This design was run with modified .lib files in place of the original ASAP7 PDK's. Gate delays, capacitances and power were changed (see the excerpt below), so these are not the results of the original ASAP7. The PDK's .lef, .gds and wire RC files are unchanged.

===== src/rtl/led_rate_ctrl.sv =====
// Rotating-LED control stage: button sync/debounce, speed select, prescaled step tick and direction.
// Define LED_RATE_DEBOUNCE_EN to build the full debouncer; otherwise the synchroniser output is used directly.
module led_rate_ctrl #(
   parameter int unsigned BASE_DIV  = 25_000_000,
   parameter int unsigned DIV_W     = 25,
   parameter int unsigned DB_CYCLES = 1_000_000,
   parameter int unsigned DB_W      = 20
) (
   input  logic       clk,
   input  logic       reset,
   input  logic       btn_dir,
   input  logic       btn_speed,
   input  logic       enable,
   output logic       tick,
   output logic       rt,
   output logic [1:0] speed
);

   // Reject parameter sets whose counters cannot hold their terminal values.
   if (((BASE_DIV >> 3) < 2) ||
       (64'(BASE_DIV) - 64'd1 >= (64'd1 << DIV_W)) ||
       (DB_CYCLES < 1) ||
       (64'(DB_CYCLES) - 64'd1 >= (64'd1 << DB_W))) begin : g_param_chk
      $error("led_rate_ctrl: illegal parameter combination");
   end

   // Bit 0 = direction button, bit 1 = speed button.
   logic [1:0] btn_raw_c;
   logic [1:0] sync1_q;
   logic [1:0] sync2_q;
   logic [1:0] db_lvl_c;
   logic [1:0] db_prev_q;
   logic [1:0] press_c;
   logic       dir_press_c;
   logic       spd_press_c;

   assign btn_raw_c = {btn_speed, btn_dir};

   always_ff @(posedge clk) begin
      if (reset) begin
         sync1_q <= '0;
         sync2_q <= '0;
      end else begin
         sync1_q <= btn_raw_c;
         sync2_q <= sync1_q;
      end
   end

`ifdef LED_RATE_DEBOUNCE_EN
   localparam logic [DB_W-1:0] DB_LAST = DB_W'(DB_CYCLES - 1);

   logic [1:0]      db_lvl_q;
   logic [1:0]      db_lvl_d;
   logic [DB_W-1:0] db_cnt_q [2];
   logic [DB_W-1:0] db_cnt_d [2];

   // Accept a new level only after DB_CYCLES consecutive differing samples.
   always_comb begin
      db_lvl_d = db_lvl_q;
      for (int i = 0; i < 2; i++) begin
         db_cnt_d[i] = db_cnt_q[i];
         if (sync2_q[i] == db_lvl_q[i]) begin
            db_cnt_d[i] = '0;
         end else if (db_cnt_q[i] == DB_LAST) begin
            db_lvl_d[i] = sync2_q[i];
            db_cnt_d[i] = '0;
         end else begin
            db_cnt_d[i] = db_cnt_q[i] + DB_W'(1);
         end
      end
   end

   always_ff @(posedge clk) begin
      if (reset) begin
         db_lvl_q    <= '0;
         db_cnt_q[0] <= '0;
         db_cnt_q[1] <= '0;
      end else begin
         db_lvl_q    <= db_lvl_d;
         db_cnt_q[0] <= db_cnt_d[0];
         db_cnt_q[1] <= db_cnt_d[1];
      end
   end

   assign db_lvl_c = db_lvl_q;
`else
   assign db_lvl_c = sync2_q;
`endif

   always_ff @(posedge clk) begin
      if (reset) begin
         db_prev_q <= '0;
      end else begin
         db_prev_q <= db_lvl_c;
      end
   end

   assign press_c     = db_lvl_c & ~db_prev_q;
   assign dir_press_c = press_c[0];
   assign spd_press_c = press_c[1];

   logic [DIV_W-1:0] cnt_q;
   logic [DIV_W-1:0] cnt_d;
   logic [DIV_W-1:0] tc_c;
   logic [1:0]       speed_q;
   logic [1:0]       speed_d;
   logic             tick_q;
   logic             tick_d;
   logic             rt_q;
   logic             rt_d;
   logic             pend_q;
   logic             pend_d;

   assign tc_c = DIV_W'(BASE_DIV >> speed_q) - DIV_W'(1);

   // A speed press restarts the period; rt only moves on the edge after a tick.
   always_comb begin
      cnt_d   = cnt_q;
      tick_d  = 1'b0;
      speed_d = speed_q;
      rt_d    = rt_q;
      pend_d  = pend_q;
      if (spd_press_c) begin
         speed_d = speed_q + 2'd1;
         cnt_d   = '0;
      end else if (enable) begin
         if (cnt_q == tc_c) begin
            cnt_d  = '0;
            tick_d = 1'b1;
         end else begin
            cnt_d = cnt_q + DIV_W'(1);
         end
      end
      if (tick_q && pend_q) begin
         rt_d   = ~rt_q;
         pend_d = 1'b0;
      end
      if (dir_press_c) begin
         pend_d = ~pend_d;
      end
   end

   always_ff @(posedge clk) begin
      if (reset) begin
         cnt_q   <= '0;
         speed_q <= '0;
         tick_q  <= 1'b0;
         rt_q    <= 1'b0;
         pend_q  <= 1'b0;
      end else begin
         cnt_q   <= cnt_d;
         speed_q <= speed_d;
         tick_q  <= tick_d;
         rt_q    <= rt_d;
         pend_q  <= pend_d;
      end
   end

   assign tick  = tick_q;
   assign rt    = rt_q;
   assign speed = speed_q;

endmodule

===== config.mk =====
export PLATFORM = asap7
export DESIGN_NAME = led_rate_ctrl
export DESIGN_NICKNAME = d
export VERILOG_FILES = /design/src/rtl/led_rate_ctrl.sv
export SDC_FILE = /design/constraint.sdc
export NUM_CORES = 1
export LEC_CHECK = 0
export ABC_CLOCK_PERIOD_IN_PS = 245
export BC_NLDM_LIB_FILES = /design/modified/asap7sc7p5t_AO_RVT_FF_nldm_211120.lib /design/modified/asap7sc7p5t_INVBUF_RVT_FF_nldm_220122.lib /design/modified/asap7sc7p5t_OA_RVT_FF_nldm_211120.lib /design/modified/asap7sc7p5t_SIMPLE_RVT_FF_nldm_211120.lib /design/modified/asap7sc7p5t_SEQ_RVT_FF_nldm_220123.lib
export BUFFER_PORTS_ARGS = -buffer_cell BUFx2_ASAP7_75t_R
export CAP_MARGIN = 20
export CELL_PAD_IN_SITES_DETAIL_PLACEMENT = 1
export CELL_PAD_IN_SITES_GLOBAL_PLACEMENT = 1
export CORE_MARGIN = 1
export CORE_UTILIZATION = 46
export CORNER = BC
export CTS_BUF_LIST = BUFx4_ASAP7_75t_R BUFx8_ASAP7_75t_R
export DETAILED_ROUTE_END_ITERATION = 8
export HOLD_SLACK_MARGIN = 2.0
export PLACE_DENSITY = 0.76
export SKIP_LAST_GASP = 1
export SYNTH_ARGS = -nofsm -noshare
export SYNTH_HDL_FRONTEND = slang
export SYNTH_SLANG_ARGS = --single-unit

===== constraint.sdc =====
# times in ps, capacitances in fF
create_clock -name clk -period 245 [get_ports clk]
set_input_delay 61.25 -clock clk [delete_from_list [all_inputs] [get_ports clk]]
set_output_delay 61.25 -clock clk [all_outputs]
set_load 5 [all_outputs]

===== asap7_excerpts/config.mk =====
# Excerpt of asap7/config.mk
# A value set with ?= is a default, which the design's own settings replace.
export DONT_USE_CELLS          = *x1p*_ASAP7* *xp*_ASAP7*
export DONT_USE_CELLS          += SDF* ICG*
export IO_PLACER_H             ?= M4
export IO_PLACER_V             ?= M5
export PLACE_DENSITY ?= 0.60
export MIN_ROUTING_LAYER       ?= M2
export MIN_CLK_ROUTING_LAYER   ?= M4
export MAX_ROUTING_LAYER       ?= M7

===== asap7_excerpts/tech.lef =====
# Excerpt of asap7/lef/asap7_tech_1x_201209.lef
LAYER M2
  TYPE ROUTING ;
  DIRECTION HORIZONTAL ;
  WIDTH 0.018 ;
  PITCH 0.045 0.036 ;
END M2
LAYER M3
  TYPE ROUTING ;
  DIRECTION VERTICAL ;
  PITCH 0.036 ;
  WIDTH 0.018 ;
END M3
LAYER M4
  TYPE ROUTING ;
  DIRECTION HORIZONTAL ;
  PITCH 0.048 ;
  WIDTH 0.024 ;
END M4
LAYER M5
  TYPE ROUTING ;
  DIRECTION VERTICAL ;
  PITCH 0.048 ;
  WIDTH 0.024 ;
END M5
LAYER M6
  TYPE ROUTING ;
  DIRECTION HORIZONTAL ;
  PITCH 0.064 ;
  WIDTH 0.032 ;
END M6
LAYER M7
  TYPE ROUTING ;
  DIRECTION VERTICAL ;
  PITCH 0.064 ;
  WIDTH 0.032 ;
  TYPE ROUTING ;
  DIRECTION VERTICAL ;
END M7
# Excerpt of asap7/lef/asap7sc7p5t_28_R_1x_220121a.lef
SITE asap7sc7p5t
  CLASS CORE ;
  SIZE 0.054 BY 0.270 ;
END asap7sc7p5t

===== asap7_excerpts/setRC.tcl =====
# Excerpt of asap7/setRC.tcl
# Resistance in kohm and capacitance in fF, per um of wire. Final timing uses extracted values instead.
set_layer_rc -layer M2 -resistance 4.62311E-02 -capacitance 1.84542E-01
set_layer_rc -layer M3 -resistance 3.63251E-02 -capacitance 1.53955E-01
set_layer_rc -layer M4 -resistance 2.03083E-02 -capacitance 1.89434E-01
set_layer_rc -layer M5 -resistance 1.93005E-02 -capacitance 1.71593E-01
set_layer_rc -layer M6 -resistance 1.18619E-02 -capacitance 1.76146E-01
set_layer_rc -layer M7 -resistance 1.25311E-02 -capacitance 1.47030E-01
set_wire_rc -signal -resistance 3.23151E-02 -capacitance 1.73323E-01
set_wire_rc -clock -resistance 5.13971E-02 -capacitance 1.44549E-01

===== asap7_excerpts/modified/cells.lib =====
/* Modified .lib (not the original ASAP7 values) */
/* Excerpt of the modified library that the flow read. It holds, for a selection of cell families,
   the type with the most instances after synthesis. It also covers part of the worst setup path
   after synthesis. Delay tables are given for some arcs of that path, cut to the rows and columns
   near its slews and loads. The other tables are samples, cut to their first index points. All
   files have the units and conditions of the first. Everything else is left out. */
/* /design/modified/asap7sc7p5t_AO_RVT_FF_nldm_211120.lib (modified) */
library (asap7sc7p5t_AO_RVT_FF_nldm_211120) {
  delay_model : table_lookup;
  capacitive_load_unit (1,ff);
  leakage_power_unit : "1pW";
  time_unit : "1ps";
  voltage_unit : "1V";
  nom_voltage : 0.77;
  lu_table_template (delay_template_7x7_x1) {
    variable_1 : input_net_transition;
    variable_2 : total_output_net_capacitance;
  }
  cell (AO21x1_ASAP7_75t_R) {
    area : 0.08748;
    leakage_power () {
      value : 86.1159;
    }
    pin (Y) {
      direction : output;
      function : "(A1 * A2) + (B)";
      max_capacitance : 46.08;
      timing () {
        related_pin : "A1";
        timing_sense : positive_unate;
        timing_type : combinational;
        cell_rise (delay_template_7x7_x1) {
          index_1 ("5, 10");
          index_2 ("0.72, 1.44");
          values ( \
            "9.8444, 11.6605", \
            "10.5454, 12.3644" \
          );
        }
      }
    }
    pin (A1) {
      direction : input;
      capacitance : 0.694409;
    }
    pin (A2) {
      direction : input;
      capacitance : 0.710274;
    }
    pin (B) {
      direction : input;
      capacitance : 0.710599;
    }
  }
}
/* /design/modified/asap7sc7p5t_INVBUF_RVT_FF_nldm_220122.lib (modified) */
library (asap7sc7p5t_INVBUF_RVT_FF_nldm_211120) {
  lu_table_template (delay_template_7x7_x1) {
    variable_1 : input_net_transition;
    variable_2 : total_output_net_capacitance;
  }
  cell (BUFx2_ASAP7_75t_R) {
    area : 0.0729;
    leakage_power () {
      value : 107.853;
    }
    pin (Y) {
      direction : output;
      function : "A";
      max_capacitance : 92.16;
    }
    pin (A) {
      direction : input;
      capacitance : 0.496256;
    }
  }
  cell (BUFx6f_ASAP7_75t_R) {
    area : 0.1458;
    pin (Y) {
      direction : output;
      function : "A";
      max_capacitance : 184.32;
      timing () {
        related_pin : "A";
        timing_sense : positive_unate;
        timing_type : combinational;
        cell_fall (delay_template_7x7_x1) {
          index_1 ("10, 20");
          index_2 ("2.88, 5.76");
          values ( \
            "17.241, 19.3295", \
            "21.2084, 23.3293" \
          );
        }
      }
    }
    pin (A) {
      direction : input;
      capacitance : 1.14652;
    }
  }
  cell (INVx1_ASAP7_75t_R) {
    area : 0.04374;
    leakage_power () {
      value : 39.7918;
    }
    pin (Y) {
      direction : output;
      function : "!A";
      max_capacitance : 46.08;
      timing () {
        related_pin : "A";
        timing_sense : negative_unate;
        timing_type : combinational;
        cell_rise (delay_template_7x7_x1) {
          index_1 ("5, 10");
          index_2 ("0.72, 1.44, 2.88");
          values ( \
            "6.43508, 8.88193, 13.6732", \
            "8.26634, 10.9655, 15.7353" \
          );
        }
      }
    }
    pin (A) {
      direction : input;
      capacitance : 0.74525;
    }
  }
}
/* /design/modified/asap7sc7p5t_OA_RVT_FF_nldm_211120.lib (modified) */
library (asap7sc7p5t_OA_RVT_FF_nldm_211120) {
  lu_table_template (delay_template_7x7_x1) {
    variable_1 : input_net_transition;
    variable_2 : total_output_net_capacitance;
  }
  cell (OA21x2_ASAP7_75t_R) {
    area : 0.10206;
    leakage_power () {
      value : 133.784;
    }
    pin (Y) {
      direction : output;
      function : "(A1 * B) + (A2 * B)";
      max_capacitance : 92.16;
      timing () {
        related_pin : "A1";
        timing_sense : positive_unate;
        timing_type : combinational;
        cell_rise (delay_template_7x7_x1) {
          index_1 ("5, 10");
          index_2 ("1.44, 2.88");
          values ( \
            "20.1985, 23.4666", \
            "22.0859, 25.3548" \
          );
        }
      }
    }
    pin (A1) {
      direction : input;
      capacitance : 0.581256;
    }
    pin (A2) {
      direction : input;
      capacitance : 0.609581;
    }
    pin (B) {
      direction : input;
      capacitance : 0.598142;
    }
  }
}
/* /design/modified/asap7sc7p5t_SIMPLE_RVT_FF_nldm_211120.lib (modified) */
library (asap7sc7p5t_SIMPLE_RVT_FF_nldm_250407) {
  lu_table_template (delay_template_7x7) {
    variable_1 : input_net_transition;
    variable_2 : total_output_net_capacitance;
  }
  power_lut_template (power_template_7x7) {
    variable_1 : input_transition_time;
    variable_2 : total_output_net_capacitance;
  }
  cell (AND3x1_ASAP7_75t_R) {
    area : 0.08748;
    cell_leakage_power : 92.2097;
    leakage_power () {
      value : 92.2097;
    }
    pin (Y) {
      direction : output;
      function : "(A * B * C)";
      max_capacitance : 46.08;
    }
    pin (A) {
      direction : input;
      capacitance : 0.816653;
    }
    pin (B) {
      direction : input;
      capacitance : 0.765559;
    }
    pin (C) {
      direction : input;
      capacitance : 0.806771;
    }
  }
  cell (AND3x2_ASAP7_75t_R) {
    area : 0.10206;
    pin (Y) {
      direction : output;
      function : "(A * B * C)";
      max_capacitance : 92.16;
      timing () {
        related_pin : "C";
        timing_sense : positive_unate;
        timing_type : combinational;
        cell_rise (delay_template_7x7) {
          index_1 ("5, 10, 20");
          index_2 ("1.44, 2.88");
          values ( \
            "26.7002, 30.4526", \
            "27.5923, 31.3394", \
            "29.2276, 32.9766" \
          );
        }
      }
    }
    pin (A) {
      direction : input;
      capacitance : 0.817657;
    }
    pin (B) {
      direction : input;
      capacitance : 0.765419;
    }
    pin (C) {
      direction : input;
      capacitance : 0.806898;
    }
  }
  cell (NAND2x1_ASAP7_75t_R) {
    area : 0.08748;
    cell_leakage_power : 71.5623;
    leakage_power () {
      value : 71.5623;
    }
    pin (Y) {
      direction : output;
      function : "(!A) + (!B)";
      max_capacitance : 46.08;
      timing () {
        related_pin : "A";
        timing_sense : negative_unate;
        timing_type : combinational;
        cell_rise (delay_template_7x7) {
          index_1 ("5, 10");
          index_2 ("0.72, 1.44");
          values ( \
            "8.22024, 10.3426", \
            "9.95762, 12.0927" \
          );
        }
      }
    }
    pin (A) {
      direction : input;
      capacitance : 0.906343;
    }
    pin (B) {
      direction : input;
      capacitance : 0.907662;
    }
  }
  cell (NOR2x1_ASAP7_75t_R) {
    area : 0.08748;
    cell_leakage_power : 51.3776;
    leakage_power () {
      value : 51.3776;
    }
    pin (Y) {
      direction : output;
      function : "(!A * !B)";
      max_capacitance : 46.08;
      timing () {
        related_pin : "A";
        timing_sense : negative_unate;
        timing_type : combinational;
        cell_rise (delay_template_7x7) {
          index_1 ("5, 10");
          index_2 ("0.72, 1.44, 2.88");
          values ( \
            "5.35426, 6.84497, 9.76061", \
            "6.316, 7.85429, 10.7845" \
          );
        }
      }
    }
    pin (A) {
      direction : input;
      capacitance : 1.02407;
    }
    pin (B) {
      direction : input;
      capacitance : 1.03794;
    }
  }
  cell (OR3x1_ASAP7_75t_R) {
    area : 0.08748;
    cell_leakage_power : 74.9909;
    leakage_power () {
      value : 74.9909;
    }
    pin (Y) {
      direction : output;
      function : "(A) + (B) + (C)";
      max_capacitance : 46.08;
      timing () {
        related_pin : "C";
        timing_sense : positive_unate;
        timing_type : combinational;
        cell_fall (delay_template_7x7) {
          index_1 ("20, 40");
          index_2 ("1.44, 2.88, 5.76");
          values ( \
            "27.6273, 32.3562, 40.5623", \
            "30.5526, 35.418, 43.7401" \
          );
        }
      }
      internal_power () {
        related_pin : "C";
        rise_power (power_template_7x7) {
          index_1 ("5, 10");
          index_2 ("0.72, 1.44, 2.88");
          values ( \
            "0.314244, 0.324527, 0.332967", \
            "0.30642, 0.314598, 0.324283" \
          );
        }
      }
    }
    pin (A) {
      direction : input;
      capacitance : 0.705991;
    }
    pin (B) {
      direction : input;
      capacitance : 0.662242;
    }
    pin (C) {
      direction : input;
      capacitance : 0.697969;
    }
  }
  cell (OR4x1_ASAP7_75t_R) {
    area : 0.10206;
    pin (Y) {
      direction : output;
      function : "(A) + (B) + (C) + (D)";
      max_capacitance : 46.08;
      timing () {
        related_pin : "B";
        timing_sense : positive_unate;
        timing_type : combinational;
        cell_fall (delay_template_7x7) {
          index_1 ("10, 20, 40");
          index_2 ("0.72, 1.44, 2.88, 5.76");
          values ( \
            "27.4012, 30.593, 35.8112, 44.6024", \
            "29.7771, 32.9609, 38.1814, 46.9815", \
            "34.0505, 37.3582, 42.6577, 51.5769" \
          );
        }
      }
    }
    pin (A) {
      direction : input;
      capacitance : 0.709484;
    }
    pin (B) {
      direction : input;
      capacitance : 0.662737;
    }
    pin (C) {
      direction : input;
      capacitance : 0.661321;
    }
    pin (D) {
      direction : input;
      capacitance : 0.680878;
    }
  }
  cell (OR5x1_ASAP7_75t_R) {
    area : 0.11664;
    pin (Y) {
      direction : output;
      function : "(A) + (B) + (C) + (D) + (E)";
      max_capacitance : 46.08;
      timing () {
        related_pin : "E";
        timing_sense : positive_unate;
        timing_type : combinational;
        cell_fall (delay_template_7x7) {
          index_1 ("20, 40");
          index_2 ("0.72, 1.44");
          values ( \
            "37.5161, 41.0345", \
            "40.1554, 43.6902" \
          );
        }
      }
    }
    pin (A) {
      direction : input;
      capacitance : 0.612727;
    }
    pin (B) {
      direction : input;
      capacitance : 0.564276;
    }
    pin (C) {
      direction : input;
      capacitance : 0.562112;
    }
    pin (D) {
      direction : input;
      capacitance : 0.56255;
    }
    pin (E) {
      direction : input;
      capacitance : 0.606581;
    }
  }
  cell (XNOR2x2_ASAP7_75t_R) {
    area : 0.16038;
    cell_leakage_power : 112.686;
    leakage_power () {
      value : 112.686;
    }
    pin (Y) {
      direction : output;
      function : "(A * B) + (!A * !B)";
      max_capacitance : 92.16;
      internal_power () {
        related_pin : "B";
        rise_power (power_template_7x7) {
          index_1 ("5, 10");
          index_2 ("1.44, 2.88, 5.76");
          values ( \
            "1.2172, 1.23641, 1.25271", \
            "1.20557, 1.22363, 1.24093" \
          );
        }
      }
    }
    pin (A) {
      direction : input;
      capacitance : 1.07142;
    }
    pin (B) {
      direction : input;
      capacitance : 1.0042;
    }
  }
  cell (XOR2x2_ASAP7_75t_R) {
    area : 0.16038;
    pin (Y) {
      direction : output;
      function : "(A * !B) + (!A * B)";
      max_capacitance : 92.16;
      timing () {
        related_pin : "B";
        timing_sense : non_unate;
        timing_type : combinational;
        cell_rise (delay_template_7x7) {
          index_1 ("10, 20, 40");
          index_2 ("1.44, 2.88");
          values ( \
            "17.2666, 19.0521", \
            "19.2796, 21.0635", \
            "22.2911, 24.0671" \
          );
        }
      }
    }
    pin (A) {
      direction : input;
      capacitance : 0.985868;
    }
    pin (B) {
      direction : input;
      capacitance : 1.07092;
    }
  }
}
/* /design/modified/asap7sc7p5t_SEQ_RVT_FF_nldm_220123.lib (modified) */
library (asap7sc7p5t_SEQ_RVT_FF_nldm_220123) {
  lu_table_template (delay_template_7x7) {
    variable_1 : input_net_transition;
    variable_2 : total_output_net_capacitance;
  }
  power_lut_template (passive_power_template_7x1) {
    variable_1 : input_transition_time;
  }
  cell (DFFHQNx1_ASAP7_75t_R) {
    area : 0.2916;
    leakage_power () {
      value : 141.656;
    }
    pin (QN) {
      direction : output;
      function : "IQN";
      max_capacitance : 46.08;
      timing () {
        related_pin : "CLK";
        timing_sense : non_unate;
        timing_type : rising_edge;
        cell_fall (delay_template_7x7) {
          index_1 ("5, 10");
          index_2 ("0.72, 1.44");
          values ( \
            "32.221, 35.789", \
            "33.746, 37.3171" \
          );
        }
      }
    }
    pin (CLK) {
      direction : input;
      capacitance : 0.610752;
      internal_power () {
        when : "(!D * !QN)";
        fall_power (passive_power_template_7x1) {
          index_1 ("5, 10");
          values ( \
            "0.430663, 0.427187" \
          );
        }
      }
    }
    pin (D) {
      direction : input;
      capacitance : 0.726979;
    }
    ff (IQN,IQNN) {
      clocked_on : "CLK";
      next_state : "!D";
    }
  }
}

# results with the modified .lib
After elaboration in Yosys (flattened, before gate mapping). Cells that the tools add are included.

Flip-flop bits (word level): 36. Latch bits: 0. Bits in writable memories: 0. Bits in read-only memories: 0. Input bits: 5. Output and inout port bits: 4. Logic and storage cells: 25. Memories: 0.

Add/sub/neg operators: 3. $mul: 0. Divide/modulo/power cells: 0. Magnitude comparators: 0. Equality and inequality tests: 1. Shifts and indexed selects: 1. Muxes and demuxes: 4. Bitwise logic cells: 5. Reduce and logical (&&, ||, !) cells: 3.

Operators by type and width (number): $add 25x1->25 const B (1); $eq 25x25->1 (1); $mux 25 (1); $shr 25x2->25 const A (1); $sub 25x1->25 const B (1); $mux 1 (3); $not 1->1 (3); $reduce_or 3->1 (1); $add 2x1->2 const B (1); $and 2x2->2 (1); $not 2->2 (1); $reduce_or 2->1 (1); $logic_and 1x1->1 (1).

Logic depth before layout (Yosys ltp).
Word-level depth: 4. Depth in mapped cells: 8.

Least setup slack after synthesis. Ideal clock, no wire load.

Kind: flip-flop to flip-flop. From: register cnt_q[5]. To: register cnt_q[19]. Library setup time: 15.1 ps. Data arrival time: 249.1 ps. Required time: 229.9 ps. Setup slack: -19.2 ps. Cell stages (with the launch flop): 8. Path buffers: 1. Clock period less this slack: 264.2 ps. Cell sequence: DFFHQNx1 BUFx6f OR5x1 OR4x1 OR3x1 OR5x1 XOR2x2 AND3x2.

Longest elaborated chain between the ends: 2. Elaborated cells on any way between the ends: 3.

Ends and longest elaborated chain: from (decl) (RTL line 102) `logic [DIV_W-1:0] cnt_q;`; from (signal assigned) (RTL line 151) `cnt_q <= cnt_d;`; $add 25x1->25 or $eq 25x25->1 (tied branches) (RTL line 131, 127); $mux 25 (*) (RTL line 127) `if (cnt_q == tc_c) begin`.

Every way passes the cells marked *; elsewhere a longest branch is shown, timed or not. A chain may end at the register's enable or synchronous reset.

Worst setup path in the final report.
From: register speed_q[1], in the netlist speed[1]. To: register cnt_q[8].

Longest elaborated chain between the ends: 4.

Ends and longest elaborated chain: from (decl) (RTL line 105) `logic [1:0] speed_q;`; from (signal assigned) (RTL line 152) `speed_q <= speed_d;`; $shr 25x2->25 (RTL line 114) `assign tc_c = DIV_W'(BASE_DIV >> speed_q) - DIV_W'(1);`; $sub 25x1->25 (RTL line 114); $eq 25x25->1 (RTL line 127); $mux 25 (RTL line 127).

Every way passes these cells.

Use of the excerpt's cells after synthesis.
Instances and area: DFFHQNx1 (number 36, area 10.498 um2); OR3x1 (number 20, area 1.750 um2); INVx1 (number 19, area 0.831 um2); XNOR2x2 (number 12, area 1.925 um2); AND3x1 (number 12, area 1.050 um2); AND3x2 (number 10, area 1.021 um2); XOR2x2 (number 9, area 1.443 um2); OR5x1 (number 9, area 1.050 um2); OR4x1 (number 8, area 0.816 um2); OA21x2 (number 7, area 0.714 um2); NOR2x1 (number 7, area 0.612 um2); BUFx2 (number 7, area 0.510 um2); NAND2x1 (number 5, area 0.437 um2); AO21x1 (number 3, area 0.262 um2); BUFx6f (number 2, area 0.292 um2); types not in the excerpt (13) (number 36, area 3.805 um2); total (number 202, area 27.017 um2).

Slew, load and delay along the worst setup path after synthesis. Ideal clock, no wire load.

Kind: flip-flop to flip-flop. Launch clock arrival: 0.0 ps.

Arc by arc: DFFHQNx1 (pins CLK -> QN, transitions rise -> fall, input transition 0.0 ps, fanout 1, output load 1.14 fF, arc delay 32.8 ps, output arrival 32.8 ps); BUFx6f (pins A -> Y, transitions fall -> fall, input transition 15.5 ps, fanout 6, output load 5.47 fF, arc delay 21.3 ps, output arrival 54.1 ps); OR5x1 (pins B -> Y, transitions fall -> fall, input transition 10.7 ps, fanout 4, output load 2.51 fF, arc delay 39.6 ps, output arrival 93.7 ps); OR4x1 (pins B -> Y, transitions fall -> fall, input transition 23.1 ps, fanout 3, output load 2.46 fF, arc delay 37.3 ps, output arrival 131.1 ps); OR3x1 (pins C -> Y, transitions fall -> fall, input transition 20.9 ps, fanout 5, output load 3.95 fF, arc delay 35.5 ps, output arrival 166.6 ps); OR5x1 (pins E -> Y, transitions fall -> fall, input transition 27.0 ps, fanout 1, output load 1.06 fF, arc delay 40.1 ps, output arrival 206.8 ps); XOR2x2 (pins B -> Y, transitions fall -> rise, input transition 15.0 ps, fanout 1, output load 0.81 fF, arc delay 17.5 ps, output arrival 224.2 ps); AND3x2 (pins C -> Y, transitions rise -> rise, input transition 4.9 ps, fanout 1, output load 0.73 fF, arc delay 24.8 ps, output arrival 249.1 ps).

Data arrival time: 249.1 ps. Required time: 229.9 ps. Setup slack: -19.2 ps.

# results with the modified .lib
==> impl_metrics.toml <==
[sta]
fmax_ghz = 4.00
hold_viol = 0
fin_worst_skew_ps = 3.26
setup_viol = 21
fin_ws_ps = -4.97
period_minus_slack_ps = 250
hold_ws_ps = 20.0
slew_headroom_pct = 82.5
tns_ps = -62.3
tightest_slew_ps = 56.1
period_share_pct = 102
slew_violations = 0
rsz0062_at_grt = "yes"

[critical_path]
worstSetupPathType = "flip-flop to flip-flop"
critPathSlowestCell = "DFFHQNx2"
path_cells = "BUFx3, NOR2x1, AND5x1, INVx1, OA21x2, OR5x1, BUFx6f, AND4x1"
cp.arrival_ps = 304
cp_max_fo = 21
endpoint_kind = "flip-flop"
r2r_start = "speed[1]"
startpoint = "speed[1]"
cp.required_ps = 299
cp-start-kind = "flip-flop"
path_delay_family = "simple AND/OR/NAND/NOR gates"
cpPeakStageDelay_ps = 54
path_buf_inv = 3

[routing]
wl_m3_um = 287
drc = 0
wl_m2_um = 213
routed_wl_um = 540
vias = 1889
ant_nets = 0
wl_m4_um = 27
wl_per_cell_um = 1.79
vias_per_cell = 6.25
first_iter_violations = 38
dr.pass1.iters = 4
top_layer_used = "M5"

[final_layout]
final-seq-area_um2 = 10.5
syn2layout_area_growth_pct = 21.0
antennaDiodeCount = 0
multi_input_area_um2 = 14.4
postLayoutCellArea_um2 = 32.7
layout-drive-gt1-share_pct = 45.1
fillers = 419
layout.nets = 250

[cts]
hold_buffers = 0
cts_tree = "done"
clock_latency_ps = 55
path_clk_slew_ps = 23
cts_made_buffers = 5
clockRootBuffer = "BUFx4"
cts.sinks = 36
clockBufferDepth = 2
htree_levels = 2

[placement]
io_buffers = 8
place_ws_ps = -14.2
dpl_cell_area_um2 = 31.7
gp_congestion = 0.512
dp_hpwl_um = 420

[synth]
synth_cell_type_count = 28
synth_nets = 207
synth_cells = 202
syn-cell-area_um2 = 27.0
synth.avg_cell_area_um2 = 0.134
synth-seq-area-share_pct = 38.9
ys_warn_count = 1
synth_seq_cells = 36

[global_routing]
grt_pass1_wl_um = 893
grt_max_degree = 22
grt_pass1_vias = 1986
grt-ovfl-total = 0
grt_usage_pct = 7.79

[pwr]
ir_drop_v = 0.00222
leakage_nw = 26.0
power_density_mw_per_mm2 = 9090
p_total_uw = 297

[die]
die_h_um = 9.66
design.core.area_um2 = 57.6
ios = 9
dieArea_um2 = 93.4
rows = 28
start_util_pct = 46.9
fp.dieW_um = 9.66

[run_status]
status = "finished, violations left"
violations = "negative setup slack"

[min_path]
worstHoldStart = "reset"
hp-class = "input port to flip-flop"

[flow_run]
drv_cap = 0
==> report_power, final <==
part	switching, mW	internal [mW]
Sequential	0.00353	0.132
Clock	0.0866	0.0488
Combinational	0.0145	0.0119
==> worst paths after layout <==
| kind | end | slack (ps) | depth (start not counted) |
|---|---|---|---|
| max | cnt_q[8] | -5 | 8 |
| min | db_lvl_c[0] | 20 | 2 |
| max reg2reg | cnt_q[8] | -5 | 8 |
| min reg2reg | db_lvl_c[1] | 31 | 1 |
==> flip-flops by register name (all words and copies together), names as in the netlist <==
signal and count:
cnt_q 25, db_lvl_c 2, db_prev_q 2, pend_q 1, rt 1, speed 2
sync1_q 2, tick 1
==> layer usage <==
| layer | global-route usage (%) | up-vias |
|---|---|---|
| M7 | 0 | - |
| M6 | 0 | 0 |
| M5 | 2.03 | 0 |
| M4 | 2.22 | 11 |
| M3 | 16.9 | 51 |
| M2 | 16.4 | 1039 |
| M1 | - | 788 |
==> through the flow <==
stage	utilization [%]	cells
after floorplan	-	202
after global placement	55.0	291
after detailed placement	55.0	291
after CTS	56.5	300
after global routing	56.8	302
final	56.8	302
==> cells in the final DEF (no fill, tap or decap), types with 2 or more instances in the layout <==
cell / count
AO221x1: 2
AND3x2: 10
OR3x1: 19
OAI21x1: 6
BUFx3: 37
AOI21x1: 2
BUFx4: 6
NOR2x1: 7
OA211x2: 2
AND3x1: 12
NAND2x1: 5
BUFx2: 8
INVx3: 4
AO21x1: 3
BUFx6f: 4
XOR2x2: 9
OR2x2: 2
AND4x1: 6
OR5x1: 9
DFFHQNx2: 2
OR4x1: 8
AND2x2: 7
XNOR2x2: 12
OA21x2: 7
INVx1: 19
DFFHQNx1: 34
==> layout make-up <==
type | count | share of cell area (%)
Tap cell | 56 | 4.99
Inverter | 21 | 2.99
Multi-Input combinational cell | 132 | 44.0
Clock buffer | 6 | 1.87
Sequential cell | 36 | 32.2
Clock inverter | 2 | 0.446
Timing Repair Buffer | 49 | 13.5
==> Yosys cell counts, drive strengths merged <==
library cell,instances,area (um^2)
AND4,6,0.612
AOI21,2,0.233
AND3,22,2.07
AOI211,1,0.175
OR3,20,1.75
OA21,7,0.714
AND2,7,0.612
AO21,3,0.262
AND5,1,0.117
AO221,2,0.292
OR2,2,0.175
NOR3,1,0.160
OR4,8,0.816
NAND2,5,0.437
OAI21,6,0.700
OR5,9,1.05
XOR2,9,1.44
NOR2,7,0.612
XNOR2,12,1.92
OA211,2,0.233
INV,21,0.948
BUF,13,1.18
DFFHQN,36,10.5
==> worst register-to-register path, delay by kind of cell (launching register included) <==
family,cells,stage delay [ps]
compound gates,1,18
buf+inv,3,62
flops,1,54
simple gates,4,115
==> cell families (layout without fill, tap and decap cells) <==
| family | Yosys count | count (layout) | synth area share (%) |
|---|---|---|---|
| buffers and inverters | 34 | 78 | 7.88 |
| AO/OA/AOI/OAI | 23 | 23 | 9.66 |
| flip-flops | 36 | 36 | 38.9 |
| XOR/XNOR | 21 | 21 | 12.5 |
| AND/OR/NAND/NOR | 88 | 88 | 31.1 |
==> what timing repair did <==
action / CTS / global route
gates resized for setup: 1 / 0
setup endpoints to repair: 21 / 22
setup buffers: 1 / 2
hold endpoints to repair: 0 / 0
cloned: 0 / 0
Note: power is estimated with default switching activity, not from simulation.
